==> config.mk <==
export PLATFORM = ihp-sg13g2
export DESIGN_NAME = wb_unit
export DESIGN_NICKNAME = d
export VERILOG_FILES = /design/src/rtl/riscv_pkg.sv /design/src/rtl/wb_ldq.sv /design/src/rtl/wb_unit.sv
export SDC_FILE = /design/constraint.sdc
export NUM_CORES = 1
export LEC_CHECK = 0
export ABC_AREA = 1
export BUFFER_PORTS_ARGS = -buffer_cell sg13g2_buf_2
export CORE_ASPECT_RATIO = 0.75
export CORE_UTILIZATION = 62
export DETAILED_ROUTE_END_ITERATION = 6
export PLACE_DENSITY_LB_ADDON = 0.25
export SLEW_MARGIN = 20
export SYNTH_ARGS = -nofsm -noshare
export SYNTH_HDL_FRONTEND = slang
export SYNTH_SLANG_ARGS = --single-unit
==> constraint.sdc <==
create_clock -name clk -period 7.3 [get_ports clk]
set_input_delay 0.73 -clock clk [delete_from_list [all_inputs] [get_ports clk]]
set_output_delay 0.73 -clock clk [all_outputs]
set_load 0.05 [all_outputs]
==> src/rtl/riscv_pkg.sv <==
// Shared core definitions: register index width, the x0 index, load funct3
// codes and the load-queue entry layout used by the writeback unit.
package riscv_pkg;

    localparam int REG_W = 5;

    localparam logic [REG_W-1:0] REG_ZERO = 5'd0;

    localparam logic [2:0] F3_LB  = 3'b000;
    localparam logic [2:0] F3_LH  = 3'b001;
    localparam logic [2:0] F3_LW  = 3'b010;
    localparam logic [2:0] F3_LBU = 3'b100;
    localparam logic [2:0] F3_LHU = 3'b101;

    // One outstanding load: where it writes and how to shape the raw word
    typedef struct packed {
        logic [REG_W-1:0] rd;
        logic [2:0]       funct3;
        logic [1:0]       addr_lo;
    } ldq_entry_t;

endpackage

==> src/rtl/wb_ldq.sv <==
// Load queue: plain FIFO of outstanding load descriptors in issue order.
// Pushes while full and pops while empty are ignored internally.
module wb_ldq
    import riscv_pkg::*;
#(
    parameter int DEPTH = 2
) (
    input  logic       clk,
    input  logic       rst,
    input  logic       push,
    input  ldq_entry_t din,
    input  logic       pop,
    output ldq_entry_t head,
    output logic       full,
    output logic       empty
);

    localparam int AW = $clog2(DEPTH);

    ldq_entry_t        mem [DEPTH];
    logic [AW-1:0]     wr_ptr;
    logic [AW-1:0]     rd_ptr;
    logic [AW:0]       cnt;
    logic              do_push;
    logic              do_pop;

    assign full    = (cnt == (AW+1)'(DEPTH));
    assign empty   = (cnt == (AW+1)'(0));
    assign do_push = push && !full;
    assign do_pop  = pop && !empty;
    assign head    = mem[rd_ptr];

    // Storage array and write pointer
    always_ff @(posedge clk or posedge rst) begin
        if (rst) begin
            for (int i = 0; i < DEPTH; i++) begin
                mem[i] <= '0;
            end
            wr_ptr <= '0;
        end else if (do_push) begin
            mem[wr_ptr] <= din;
            wr_ptr      <= wr_ptr + AW'(1);
        end else begin
            wr_ptr <= wr_ptr;
        end
    end

    // Read pointer and occupancy count
    always_ff @(posedge clk or posedge rst) begin
        if (rst) begin
            rd_ptr <= '0;
            cnt    <= '0;
        end else begin
            if (do_pop) begin
                rd_ptr <= rd_ptr + AW'(1);
            end else begin
                rd_ptr <= rd_ptr;
            end
            case ({do_push, do_pop})
                2'b10:   cnt <= cnt + (AW+1)'(1);
                2'b01:   cnt <= cnt - (AW+1)'(1);
                default: cnt <= cnt;
            endcase
        end
    end

endmodule

==> src/rtl/wb_unit.sv <==
// Register-file writeback unit: merges ALU results and in-order load
// responses into one registered write port and tracks registers that have
// loads in flight so decode can stall on stale operands.
module wb_unit
    import riscv_pkg::*;
#(
    parameter int W     = 32,
    parameter int DEPTH = 2
) (
    input  logic             clk,
    input  logic             rst,
    input  logic             ld_issue,
    input  logic [REG_W-1:0] ld_rd,
    input  logic [2:0]       ld_funct3,
    input  logic [1:0]       ld_addr_lo,
    output logic             ld_ready,
    input  logic             mem_rvalid,
    input  logic [W-1:0]     mem_rdata,
    output logic             mem_rready,
    input  logic             alu_valid,
    input  logic [REG_W-1:0] alu_rd,
    input  logic [W-1:0]     alu_val,
    input  logic [REG_W-1:0] rs1,
    input  logic [REG_W-1:0] rs2,
    output logic             rs1_busy,
    output logic             rs2_busy,
    output logic             wen,
    output logic [REG_W-1:0] rd,
    output logic [W-1:0]     rd_val
);

    // Shape the raw aligned word according to the load type and byte offset
    function automatic logic [W-1:0] format_load(input logic [2:0] f3,
                                                 input logic [1:0] lo,
                                                 input logic [W-1:0] word);
        logic [7:0]  b;
        logic [15:0] h;
        logic [W-1:0] res;
        case (lo)
            2'd0:    b = word[7:0];
            2'd1:    b = word[15:8];
            2'd2:    b = word[23:16];
            2'd3:    b = word[31:24];
            default: b = word[7:0];
        endcase
        h = lo[1] ? word[31:16] : word[15:0];
        case (f3)
            F3_LB:   res = {{(W-8){b[7]}}, b};
            F3_LBU:  res = {{(W-8){1'b0}}, b};
            F3_LH:   res = {{(W-16){h[15]}}, h};
            F3_LHU:  res = {{(W-16){1'b0}}, h};
            F3_LW:   res = word;
            default: res = word;
        endcase
        return res;
    endfunction

    ldq_entry_t       q_din;
    ldq_entry_t       q_head;
    logic             q_full;
    logic             q_empty;

    logic [31:0]      busy;
    logic [31:0]      busy_nxt;
    logic             hold_valid;
    logic [REG_W-1:0] hold_rd;
    logic [W-1:0]     hold_val;
    logic             wb_load;

    logic             ld_accept;
    logic             rsp_xfer;
    logic             alu_wr;

    // Full queue blocks issue even when a pop happens this cycle
    assign ld_ready   = !q_full && !(busy[ld_rd] && (ld_rd != REG_ZERO));
    assign ld_accept  = ld_issue && ld_ready;
    assign mem_rready = !q_empty && !hold_valid;
    assign rsp_xfer   = mem_rvalid && mem_rready;
    assign alu_wr     = alu_valid && (alu_rd != REG_ZERO);
    assign rs1_busy   = busy[rs1] && (rs1 != REG_ZERO);
    assign rs2_busy   = busy[rs2] && (rs2 != REG_ZERO);
    assign q_din      = '{rd: ld_rd, funct3: ld_funct3, addr_lo: ld_addr_lo};

    wb_ldq #(.DEPTH(DEPTH)) u_ldq (
        .clk   (clk),
        .rst   (rst),
        .push  (ld_accept),
        .din   (q_din),
        .pop   (rsp_xfer),
        .head  (q_head),
        .full  (q_full),
        .empty (q_empty)
    );

    // Busy bits: clear after a load commit to that register, set on accepted issue
    always_comb begin
        busy_nxt = '0;
        for (int i = 0; i < 32; i++) begin
            busy_nxt[i] = (busy[i] && !(wen && wb_load && (rd == 5'(i)))) ||
                          (ld_accept && (ld_rd == 5'(i)) && (ld_rd != REG_ZERO));
        end
    end

    // Scoreboard register
    always_ff @(posedge clk or posedge rst) begin
        if (rst) begin
            busy <= '0;
        end else begin
            busy <= busy_nxt;
        end
    end

    // Write-port arbitration (ALU first) and the single-entry load hold buffer
    always_ff @(posedge clk or posedge rst) begin
        if (rst) begin
            wen        <= 1'b0;
            rd         <= REG_ZERO;
            rd_val     <= '0;
            wb_load    <= 1'b0;
            hold_valid <= 1'b0;
            hold_rd    <= REG_ZERO;
            hold_val   <= '0;
        end else begin
            if (alu_wr) begin
                wen     <= 1'b1;
                rd      <= alu_rd;
                rd_val  <= alu_val;
                wb_load <= 1'b0;
            end else if (hold_valid) begin
                wen        <= 1'b1;
                rd         <= hold_rd;
                rd_val     <= hold_val;
                wb_load    <= 1'b1;
                hold_valid <= 1'b0;
            end else begin
                wen     <= 1'b0;
                wb_load <= 1'b0;
            end
            // Transfer only happens with hold empty, so it never races the drain above
            if (rsp_xfer && (q_head.rd != REG_ZERO)) begin
                hold_valid <= 1'b1;
                hold_rd    <= q_head.rd;
                hold_val   <= format_load(q_head.funct3, q_head.addr_lo, mem_rdata);
            end else begin
                hold_rd  <= hold_rd;
                hold_val <= hold_val;
            end
        end
    end

endmodule

==> metrics.cfg, run 1 <==
[sta]
timing.final.hold_violations = 0
fin_skew_ns = 0.0103
timing_worst_slew_pin_value_ns = 0.410
final_min_period_over_clock_period_pct = 36.5
finalMaxSlewViolations = 0
fanout_violations = 1
fmaxAchievable_mhz = 375
final_period_minus_worst_setup_slack_ns = 2.66
relSlewSlack_pct = 83.6
totalNegativeSetupSlack_ns = 0
timing.final.setup_violations = 0
rsz_0062_raised_after_global_routing = no

[worst_setup_path]
worst-path-max-fanout = 8
worstSetupEndpoint = ld_ready
timing.setup.critical_path_class = input pin to output port
critPathArrivalTime_ns = 1.93
endpoint_kind = output port
worstPathRequired_ns = 6.57
setup.reg_to_reg.worst_slack_ns = 5.09
timing.critical_path.from_type = input pin
critical_path.reg2reg.endpoint = hold_val[9]
critical_path.reg2reg.startpoint = u_ldq.rd_ptr
r2r_cells = 11
startpoint = ld_rd[1]

[pwr]
power.total_mw = 3.41
vdd_drop_max_mv = 3.57
power.density_nw_per_um2 = 211
power.static_leakage_nw = 429

[clocking]
cts.htree.levels = 5
postCtsHoldBufs = 0
cts_tree = done
clkTransAtPathRegs_ns = 0.02
clk-insertion-delay-late_ns = 0.37
clkSinkCount = 133
clockBufferDepth = 3
cts_repair_resize_count = 0
numCtsBuffers = 49
clock-root-buffer = buf_8
post-cts-setup-buffers = 0

[outcome]
failed_checks = max-fanout violations
outcome = complete, but fails checks

[floorplanning]
row_count = 33
die_h_microns = 163
floorplan.die.width_microns = 205
top_level_ports = 136
well_tap_count = 0
initial_core_util_pct = 63.6
coreArea_sq_um = 21100
dieArea_sq_um = 33300

[drt]
antenna_violating_nets_post_route = 0
route.detailed.vias_per_inst = 6.36
post-route-drc-count = 0
drt-wirelength-per-cell_microns = 28.5
vias = 7339
drt_iter0_drc = 519
postRouteWirelength_microns = 32900
detailedRoute.firstPassIterationCount = 5

[cells_and_area]
area_growth_pct = 20.5
nFillCells = 924
fin_area_sq_um = 16200
multiInputGateArea_sq_um = 5810
fin_nets = 1245
sequential_cell_area_sq_um = 6520
n_antenna_cell = 0
layout-drive-gt1-share_pct = 20.2

[synth]
netlist_instances = 936
cell_type_contributing_the_most_total_cell_area_after_synthesis = dfrbpq_1
synth_top_cells_by_area = dfrbpq_1, nand2_1, o21ai_1, nand3_1, inv_1
postSynthNetCount = 1030
synth_warnings = 1
synth_cell_type_count = 32
synthDominantCellAreaShare_pct = 48.5
netlist_area_sq_um = 13400
ys_seq_elements = 133
yosysSeqAreaShare_pct = 48.5
post_synth.cell_area_avg_sq_um = 14.4

[place]
placedInstanceArea_sq_um = 14700
io_buffer_count = 135
detailed_place_hpwl_microns = 25200
finalWeightedCongestion = 0.556

[grt]
grt_antenna_before_repair = 0
wire_length_of_the_first_global_routing_pass_microns = 50000
first_global_vias = 7403
grt_start_max_net_pins = 17
globalRouteOverflowTotal = 0
grt.total_usage_pct = 13.2

[flow_run]
timing.max_cap.violations = 0

[hold_path]
min_path_type = flop to flop

## Yosys cell counts
master and n:
buf_8 6, a21o_1 1, inv_4 1, nand2_1 227, and2_1 1, xnor2_1 2
o21ai_1 128, nor2b_1 13, a22oi_1 31, buf_16 1, nand3b_1 2, nand2_2 25
xor2_1 1, nor2b_2 2, buf_2 16, inv_16 1, mux2_1 6, dfrbpq_1 133
nor2_1 58, nand3_1 62, buf_1 21, a21oi_1 50, buf_4 7, nor3_1 8
a21oi_2 8, nor2_2 10, a221oi_1 14, inv_1 88, inv_2 2, nand2b_1 6
nor4_1 1, nand4_1 4
## worst max-delay path: stages
cell and delay (ns):
buf_2 0.09, buf_1 0.16, nor2_2 0.24, inv_4 0.08, o21ai_1 0.10, nor2_1 0.06
nor2_1 0.06, nor2_1 0.05, nand2_1 0.05, nand2_2 0.07, and2_1 0.09, buf_2 0.13
## registers in the layout, indices dropped and copies added, names as in the netlist
| name | cells |
|---|---|
| hold_valid | 1 |
| u_ldq.wr_ptr | 1 |
| u_ldq.rd_ptr | 1 |
| wb_load | 1 |
| u_ldq.mem | 20 |
| hold_rd | 5 |
| u_ldq.cnt | 2 |
| wen | 1 |
| hold_val | 32 |
| rd | 5 |
| busy | 32 |
| rd_val | 32 |
## worst min path at each step
stage | start | end | slack, ns | cells after the start
after global routing | hold_rd[0] | hold_rd[0] | 0.31 | 2
after floorplan | busy[0] | busy[0] | 0.27 | 1
after detailed placement | hold_rd[4] | hold_rd[4] | 0.29 | 2
after global placement | hold_val[3] | hold_val[3] | 0.28 | 2
final | u_ldq.mem[0] | u_ldq.mem[0] | 0.29 | 2
after CTS | hold_rd[4] | hold_rd[4] | 0.29 | 2
## cell families after synthesis
family / count (synthesis) / share of synthesized area (%)
DFF: 133 / 48.5
and+or+nand+nor: 419 / 25.1
xor gates and xnor gates: 3 / 0.324
AOI/OAI and AO/OA: 232 / 17.0
muxes: 6 / 0.810
buffers and inverters: 143 / 8.37
## stage by stage
step | instances | setup slack [ns] | util, % | hold slack [ns]
floorplan | 936 | 4.09 | - | 0.266
global placement | 1100 | 4.70 | 69.4 | 0.281
detailed placement | 1100 | 4.66 | 69.4 | 0.287
CTS | 1154 | 4.66 | 76.6 | 0.294
global route | 1154 | 4.54 | 76.6 | 0.308
finish | 1154 | 4.64 | 76.6 | 0.295
## power breakdown
part           internal [mW]  switching, mW  total [mW]
clock network          0.650          0.273       0.924
registers               1.40          0.169        1.57
logic                  0.291          0.626       0.917
total                   2.34           1.07        3.41
## final cells by class
cell class                 count  share of cell area (%)
clock buffer                  49                    9.29
timing repair buffer         215                    11.1
clock inverter                 5                   0.168
sequential                   133                    40.2
multi-input combinational    660                    35.9
inverter                      92                    3.33
## placed cells by master, fill, tap and decap left out
cell / count
a21o_1: 1
a21oi_1: 50
a21oi_2: 8
a221oi_1: 14
a22oi_1: 31
and2_1: 1
buf_1: 80
buf_16: 16
buf_2: 135
buf_8: 33
dfrbpq_1: 133
inv_1: 93
inv_16: 1
inv_2: 2
inv_4: 1
mux2_1: 6
nand2_1: 227
nand2_2: 25
nand2b_1: 6
nand3_1: 62
nand3b_1: 2
nand4_1: 4
nor2_1: 58
nor2_2: 10
nor2b_1: 13
nor2b_2: 2
nor3_1: 8
nor4_1: 1
o21ai_1: 128
xnor2_1: 2
xor2_1: 1
## layer usage
layer | wire length [microns] | vias to the layer above | part of all wire, % | track usage, %
Metal4 | 1660 | 4 | 5.1 | 0.203
Metal1 | - | 3638 | - | -
Metal2 | 15000 | 3385 | 46 | 30.1
Metal5 | 20 | - | 0.061 | 0
Metal3 | 16200 | 312 | 49 | 23.1
Power figures use the tool's default switching activity.
==> inputs of run 2 (changes only) <==
Settings changed: ABC_AREA 1 to 0, CORE_UTILIZATION 62 to 51.
Clock period 7.3 ns to 2.2 ns, I/O delays scaled along.
==> run 2 against run 1 <==
The run still ends with max-fanout violations unresolved. Area after synthesis down 5.3%. Cell count down 21%. Register-to-register slack worse by 4.6 ns. Combinational power rose to 3.1 times the previous value. Critical path type is now flop to flop. Critical endpoint is now u_ldq.mem[10].
==> metrics.cfg, run 2 <==
[outcome]
outcome = complete, but fails checks
failed_checks = max-fanout violations

[pwr]
power.static_leakage_nw = 656  ; +53%
power.density_nw_per_um2 = 702  ; +230%
vdd_drop_max_mv = 8.66  ; +140%

[sta]
rsz_0062_raised_after_global_routing = no
timing.final.hold_violations = 0  ; unchanged
relSlewSlack_pct = 83.6  ; about the same
timing.final.setup_violations = 0  ; unchanged
fin_skew_ns = 0.00713  ; -0.00315 ns
fin_hold_ws_ns = 0.0332  ; -0.261 ns
final_period_minus_worst_setup_slack_ns = 1.71
final_min_period_over_clock_period_pct = 77.9
finalMaxSlewViolations = 0  ; unchanged
fmaxAchievable_mhz = 584
timing_worst_slew_pin_value_ns = 0.412  ; +0.00149 ns
fanout_violations = 1  ; unchanged
totalNegativeSetupSlack_ns = 0  ; unchanged

[cells_and_area]
mostFrequentLayoutCell = buf_2
finish.utilization_pct = 64.2  ; -12 points
n_antenna_cell = 0  ; unchanged
area_growth_pct = 21.3
fin_nets = 1005  ; -19%
top_flop_regs = hold_val: 32 flops, rd_val: 32 flops, busy: 31 flops
layout_common_cells = buf_2, dfrbpq_1, o21ai_1
layout-drive-gt1-share_pct = 21.1  ; +0.95 points

[synth]
synth_xor_xnor_area_share_pct = 0.342  ; +0.018 points
post_synth.cell_area_avg_sq_um = 17.9  ; +25%
synthDominantCellAreaShare_pct = 50.8  ; +2.3 points
netlist_area_sq_um = 12700  ; -5.3%
post_synth_mux_area_share_pct = 13.7  ; +13 points
synth_comb_area_leader = compound AO/OA/AOI/OAI gates
postSynthNetCount = 804  ; -22%
synth_simple_gate_area_share_pct = 13.3  ; -12 points
synth_cell_type_count = 33  ; +3.1%
most_frequently_used_cell_type_in_the_post_synthesis_netlist = dfrbpq_1
post_synth_most_frequent_cells = dfrbpq_1, o21ai_1, a21oi_1, nand2_1, nor2_1
synth_top_cells_by_area = dfrbpq_1, mux2_1, mux4_1, o21ai_1, a21oi_1
synth_flop_cell = dfrbpq_1
yosysSeqAreaShare_pct = 50.8  ; +2.3 points
synth_compound_gate_area_share_pct = 16.5  ; -0.52 points
synth_warnings = 1  ; unchanged
ys_seq_elements = 132  ; -0.75%
netlist_instances = 710  ; -24%
cell_type_contributing_the_most_total_cell_area_after_synthesis = dfrbpq_1

[drt]
vias = 6174  ; -16%
drt-wirelength-per-cell_microns = 32.8  ; +15%
route.detailed.vias_per_inst = 6.76  ; +6.3%
post-route-drc-count = 0  ; unchanged
drt_iter0_drc = 389  ; -25%
detailedRoute.firstPassIterationCount = 5  ; unchanged
routed-wl-metal3_microns = 14200  ; -12%
total_metal4_wirelength_after_detailed_routing_microns = 1210  ; -27%
wl_metal2_microns = 14600  ; -3.0%
antenna_violating_nets_post_route = 0  ; unchanged
postRouteWirelength_microns = 30000  ; -8.8%

[clocking]
cts.htree.levels = 5  ; unchanged
clockBufferDepth = 3  ; unchanged
cts_repair_resize_count = 0  ; unchanged
postCtsHoldBufs = 0  ; unchanged
clkSinkCount = 132  ; -0.75%
clk-insertion-delay-late_ns = 0.37  ; about the same
post-cts-setup-buffers = 0  ; unchanged
numCtsBuffers = 49  ; unchanged
clock-root-buffer = buf_8
cts_tree = done
clkTransAtPathRegs_ns = 0.03  ; about the same

[worst_setup_path]
cp_cell_sequence = mux2_1, mux4_1, a22oi_1, nand4_1, nor2_2, buf_1, mux2_1
most_repeated_library_cell_on_the_critical_path = mux2_1
endpoint_kind = flop
timing.setup.critical_path_class = flop to flop
cpMaxStageDelayCell = nand4_1
worstPathRequired_ns = 2.44  ; -4.13 ns
timing.critical_path.from_type = flop
critPathArrivalTime_ns = 1.95  ; +0.02 ns
worst-path-max-fanout = 8  ; unchanged
timing.critical_path.slowest_cell_delay_ns = 0.24  ; about the same

[floorplanning]
well_tap_count = 0  ; unchanged
die_h_microns = 172  ; +5.7%
coreArea_sq_um = 24100  ; +14%
floorplan.die.width_microns = 218  ; +6.1%
dieArea_sq_um = 37400  ; +12%
top_level_ports = 136  ; unchanged
row_count = 35  ; +6.1%
initial_core_util_pct = 52.9  ; -11 points

[grt]
globalRouteOverflowTotal = 0  ; unchanged
grt.total_usage_pct = 10.8  ; -2.4 points
first_global_vias = 6413  ; -13%
wire_length_of_the_first_global_routing_pass_microns = 45700  ; -8.4%
grt_antenna_before_repair = 0  ; unchanged
grt_start_max_net_pins = 17  ; unchanged

[place]
detailed_place_hpwl_microns = 23100  ; -8.1%
io_buffer_count = 135  ; unchanged
finalWeightedCongestion = 0.578  ; +4.1%

[flow_run]
timing.max_cap.violations = 0  ; unchanged

[hold_path]
min_path_type = input pin to flop

==> run 2: worst paths after layout <==
path | from | endpoint | slack (ns) | cells past startpoint
worst max-delay path | busy[27] | u_ldq.mem[10] | 0.49 | 7
min in group asynchronous | rst | rd_val[29] | 0.14 | 2
worst min-delay path | alu_val[27] | rd_val[27] | 0.03 | 3
worst min register to register | hold_val[8] | hold_val[8] | 0.28 | 2
worst max register to register | busy[27] | u_ldq.mem[10] | 0.49 | 7
max in group asynchronous | rst | rd[0] | 1.36 | 5
==> run 2: logic make-up after synthesis <==
family	Yosys count
flip-flops	132
buffers and inverters	81
AO/OA/AOI/OAI	217
multiplexers	72
XOR/XNOR	3
AND/OR/NAND/NOR	205
==> run 2: worst max-delay path, delay by kind of cell, from the launching register on <==
family | cells | cell delay [ns]
AOI/OAI and AO/OA | 1 | 0.17
buffers and inverters | 1 | 0.24
muxes | 3 | 0.57
and+or+nand+nor | 2 | 0.38
DFF | 1 | 0.22
==> run 2: layout make-up <==
type / instances / area, sq um
multi-input cells: 497 / 5580
fillers: 1173 / 8610
repair buffers: 207 / 1750
clock inverters: 4 / 21.8
clock buffers: 49 / 1500
flip-flops and latches: 132 / 6470
inverters: 24 / 132
==> run 2: power by group <==
part	total (mW)	internal (mW)	switching, mW
clock	3.05	2.16	0.888
sequential	4.93	4.45	0.484
combinational	2.88	1.18	1.70
total	10.9	7.79	3.07
==> run 2: metrics by stage <==
step                cells  setup slack [ns]  cell area, sq um  total power [mW]
floorplan             710             0.618             12700              6.92
global route          913             0.312             15500              11.3
global placement      860             0.244             13900              7.67
detailed placement    860             0.175             13900              7.78
CTS                   913             0.514             15500              10.8
finish                913             0.486             15500              10.9
==> run 2: per-layer routing <==
| metal | up-vias | GRT usage (%) | part of all wire (%) |
|---|---|---|---|
| Metal5 | - | 0 | 0.053 |
| Metal4 | 4 | 0.171 | 4.0 |
| Metal3 | 219 | 18.0 | 47 |
| Metal2 | 2903 | 25.9 | 49 |
| Metal1 | 3048 | - | - |
==> inputs of run 3 (changes only) <==
Settings changed: CORE_UTILIZATION 51 to 57.
Clock period 2.2 ns to 1.6 ns, I/O delays scaled along.
==> run 3 against run 2 <==
The flow finishes with violations (max-fanout violations, negative setup slack). Die area fell by 8.7%. Clock power rose by 38%. First-iteration DRC count rose by 52%. Register-to-register slack got worse by 0.50 ns. Clock-buffer cell count did not move. Final area rose by 8.5%. Setup slack got worse by 0.50 ns. Core utilization rose by 14 points. Routed wire length rose by 8.4%. Sequential power rose by 39%. Total power rose by 41%. Sequential cell count did not move. Critical path type unchanged. Largest cell class unchanged.
==> metrics.cfg, run 3 (same netlist as run 2, synthesis figures left out) <==
[floorplanning]
dieArea_sq_um = 34200  ; -8.7%
floorplan.die.width_microns = 208  ; -4.5%
row_count = 33  ; -5.7%
well_tap_count = 0  ; unchanged
top_level_ports = 136  ; unchanged
initial_core_util_pct = 59.3  ; +6.3 points
die_h_microns = 164  ; -4.3%
coreArea_sq_um = 21500  ; -11%

[sta]
finalMaxSlewViolations = 0  ; unchanged
final_min_period_over_clock_period_pct = 101  ; +23 points
relSlewSlack_pct = 86.1  ; +2.5 points
fin_skew_ns = 0.0101  ; +0.00300 ns
finalWorstSetupSlack_ns = -0.0142  ; -0.501 ns
fanout_violations = 1  ; unchanged
fmaxAchievable_mhz = 619  ; +6.2%
timing.final.hold_violations = 0  ; unchanged
timing_worst_slew_pin_value_ns = 0.348  ; -0.0635 ns
final_period_minus_worst_setup_slack_ns = 1.61  ; -0.0995 ns
rsz_0062_raised_after_global_routing = yes
timing.final.setup_violations = 9  ; +9

[cells_and_area]
layout_common_cells = buf_2, dfrbpq_1, buf_1
fin_nets = 1096  ; +9.1%
n_antenna_cell = 0  ; unchanged
top_flop_regs = hold_val: 32 flops, rd_val: 32 flops, busy: 31 flops
finish.utilization_pct = 78.1  ; +14 points
layout-drive-gt1-share_pct = 22.7  ; +1.6 points
area_growth_pct = 31.7
layout.cells.non_filler = 1004  ; +10%
mostFrequentLayoutCell = buf_2

[worst_setup_path]
setup.reg_to_reg.worst_slack_ns = -0.01  ; -0.50 ns
worstPathRequired_ns = 1.84  ; -0.60 ns
worst-path-max-fanout = 8  ; unchanged
endpoint_kind = flop
timing.critical_path.from_type = flop
critPathArrivalTime_ns = 1.86  ; -0.09 ns
timing.setup.critical_path_class = flop to flop

[hold_path]
min_path_type = input pin to flop

[drt]
post-route-drc-count = 0  ; unchanged
drt-wirelength-per-cell_microns = 32.4  ; -1.4%
antenna_violating_nets_post_route = 0  ; unchanged
detailedRoute.firstPassIterationCount = 5  ; unchanged
route.detailed.vias_per_inst = 6.73  ; -0.51%
postRouteWirelength_microns = 32500  ; +8.4%
vias = 6755  ; +9.4%
drt_iter0_drc = 591  ; +52%

[grt]
grt_start_max_net_pins = 17  ; unchanged
globalRouteOverflowTotal = 0  ; unchanged
grt.total_usage_pct = 12.8  ; +2.0 points
grt_antenna_before_repair = 0  ; unchanged
first_global_vias = 6749  ; +5.2%
wire_length_of_the_first_global_routing_pass_microns = 49400  ; +8.0%

[clocking]
cts.htree.levels = 5  ; unchanged
cts_tree = done
clock-root-buffer = buf_8
clk-insertion-delay-late_ns = 0.37  ; about the same
clkTransAtPathRegs_ns = 0.03  ; about the same
clockBufferDepth = 3  ; unchanged
clkSinkCount = 132  ; unchanged
numCtsBuffers = 49  ; unchanged

[place]
dpl.cell_count = 880  ; +2.3%
finalWeightedCongestion = 0.545  ; -5.8%
pre_cts_ws_ns = -0.00524  ; -0.180 ns
io_buffer_count = 135  ; unchanged
detailed_place_hpwl_microns = 23200  ; +0.40%

[outcome]
failed_checks = max-fanout violations, negative setup slack
outcome = complete, but fails checks

[flow_run]
timing.max_cap.violations = 0  ; unchanged

[pwr]
power.density_nw_per_um2 = 913  ; +30%
power.static_leakage_nw = 455  ; -31%
vdd_drop_max_mv = 26.3  ; +200%

run 3: worst paths after layout:
| path | startpoint | to | cells past startpoint |
|---|---|---|---|
| max | busy[31] | u_ldq.mem[3] | 10 |
| max in group asynchronous | rst | hold_val[31] | 4 |
| min reg2reg | hold_val[13] | hold_val[13] | 2 |
| min in group asynchronous | rst | u_ldq.rd_ptr | 3 |
| min | alu_valid | rd[3] | 3 |
| max reg2reg | busy[31] | u_ldq.mem[3] | 10 |
run 3: what timing repair did:
item	CTS	global route
endpoints found under the hold margin	60	0
resized for setup	18	12
setup buffers	13	5
cloned	0	0
endpoints found under the setup margin	1	44
pin swaps	2	4
hold buffers	55	0
run 3: area by class of cell:
class | count | area, sq um
Multi-Input combinational cell | 497 | 5590
Timing Repair Buffer | 298 | 3020
Clock buffer | 49 | 1500
Fill cell | 809 | 4720
Clock inverter | 4 | 21.8
Inverter | 24 | 132
Sequential cell | 132 | 6500
run 3: report_power, final:
| part | switching (mW) | internal, mW | total (mW) |
|---|---|---|---|
| clock | 1.24 | 2.97 | 4.20 |
| combinational | 2.45 | 1.81 | 4.27 |
| sequential | 0.688 | 6.15 | 6.84 |
| total | 4.38 | 10.9 | 15.3 |
run 3: metal layers:
metal   vias to the layer above  track usage (%)  wire [microns]  share of wire (%)
Metal1                     3238                -               -                  -
Metal2                     3189             32.2           15700                 48
Metal3                      319             20.1           14600                 45
Metal4                        9            0.315            2130                6.5
Metal5                        -                0              79               0.24
run 3: worst max-delay path, stage by stage (launching register included):
cell	delay (ns)
dfrbpq_2	0.19
mux2_1	0.13
mux4_1	0.22
a22oi_1	0.15
buf_1	0.11
buf_1	0.07
buf_1	0.07
buf_1	0.07
nand4_1	0.17
buf_4	0.17
mux2_1	0.14
run 3: per-stage QoR:
| stage | TNS [ns] | power, mW | hold slack [ns] | cell area (sq um) |
|---|---|---|---|---|
| after floorplan | 0 | 9.51 | 0.256 | 12700 |
| after global routing | -0.912 | 15.9 | 0.00411 | 16800 |
| final | -0.0813 | 15.3 | 0.0189 | 16800 |
| after detailed placement | -0.00592 | 10.7 | 0.276 | 14200 |
| after global placement | 0 | 10.6 | 0.273 | 14200 |
| after CTS | -0.00709 | 15.1 | 0.000876 | 16700 |
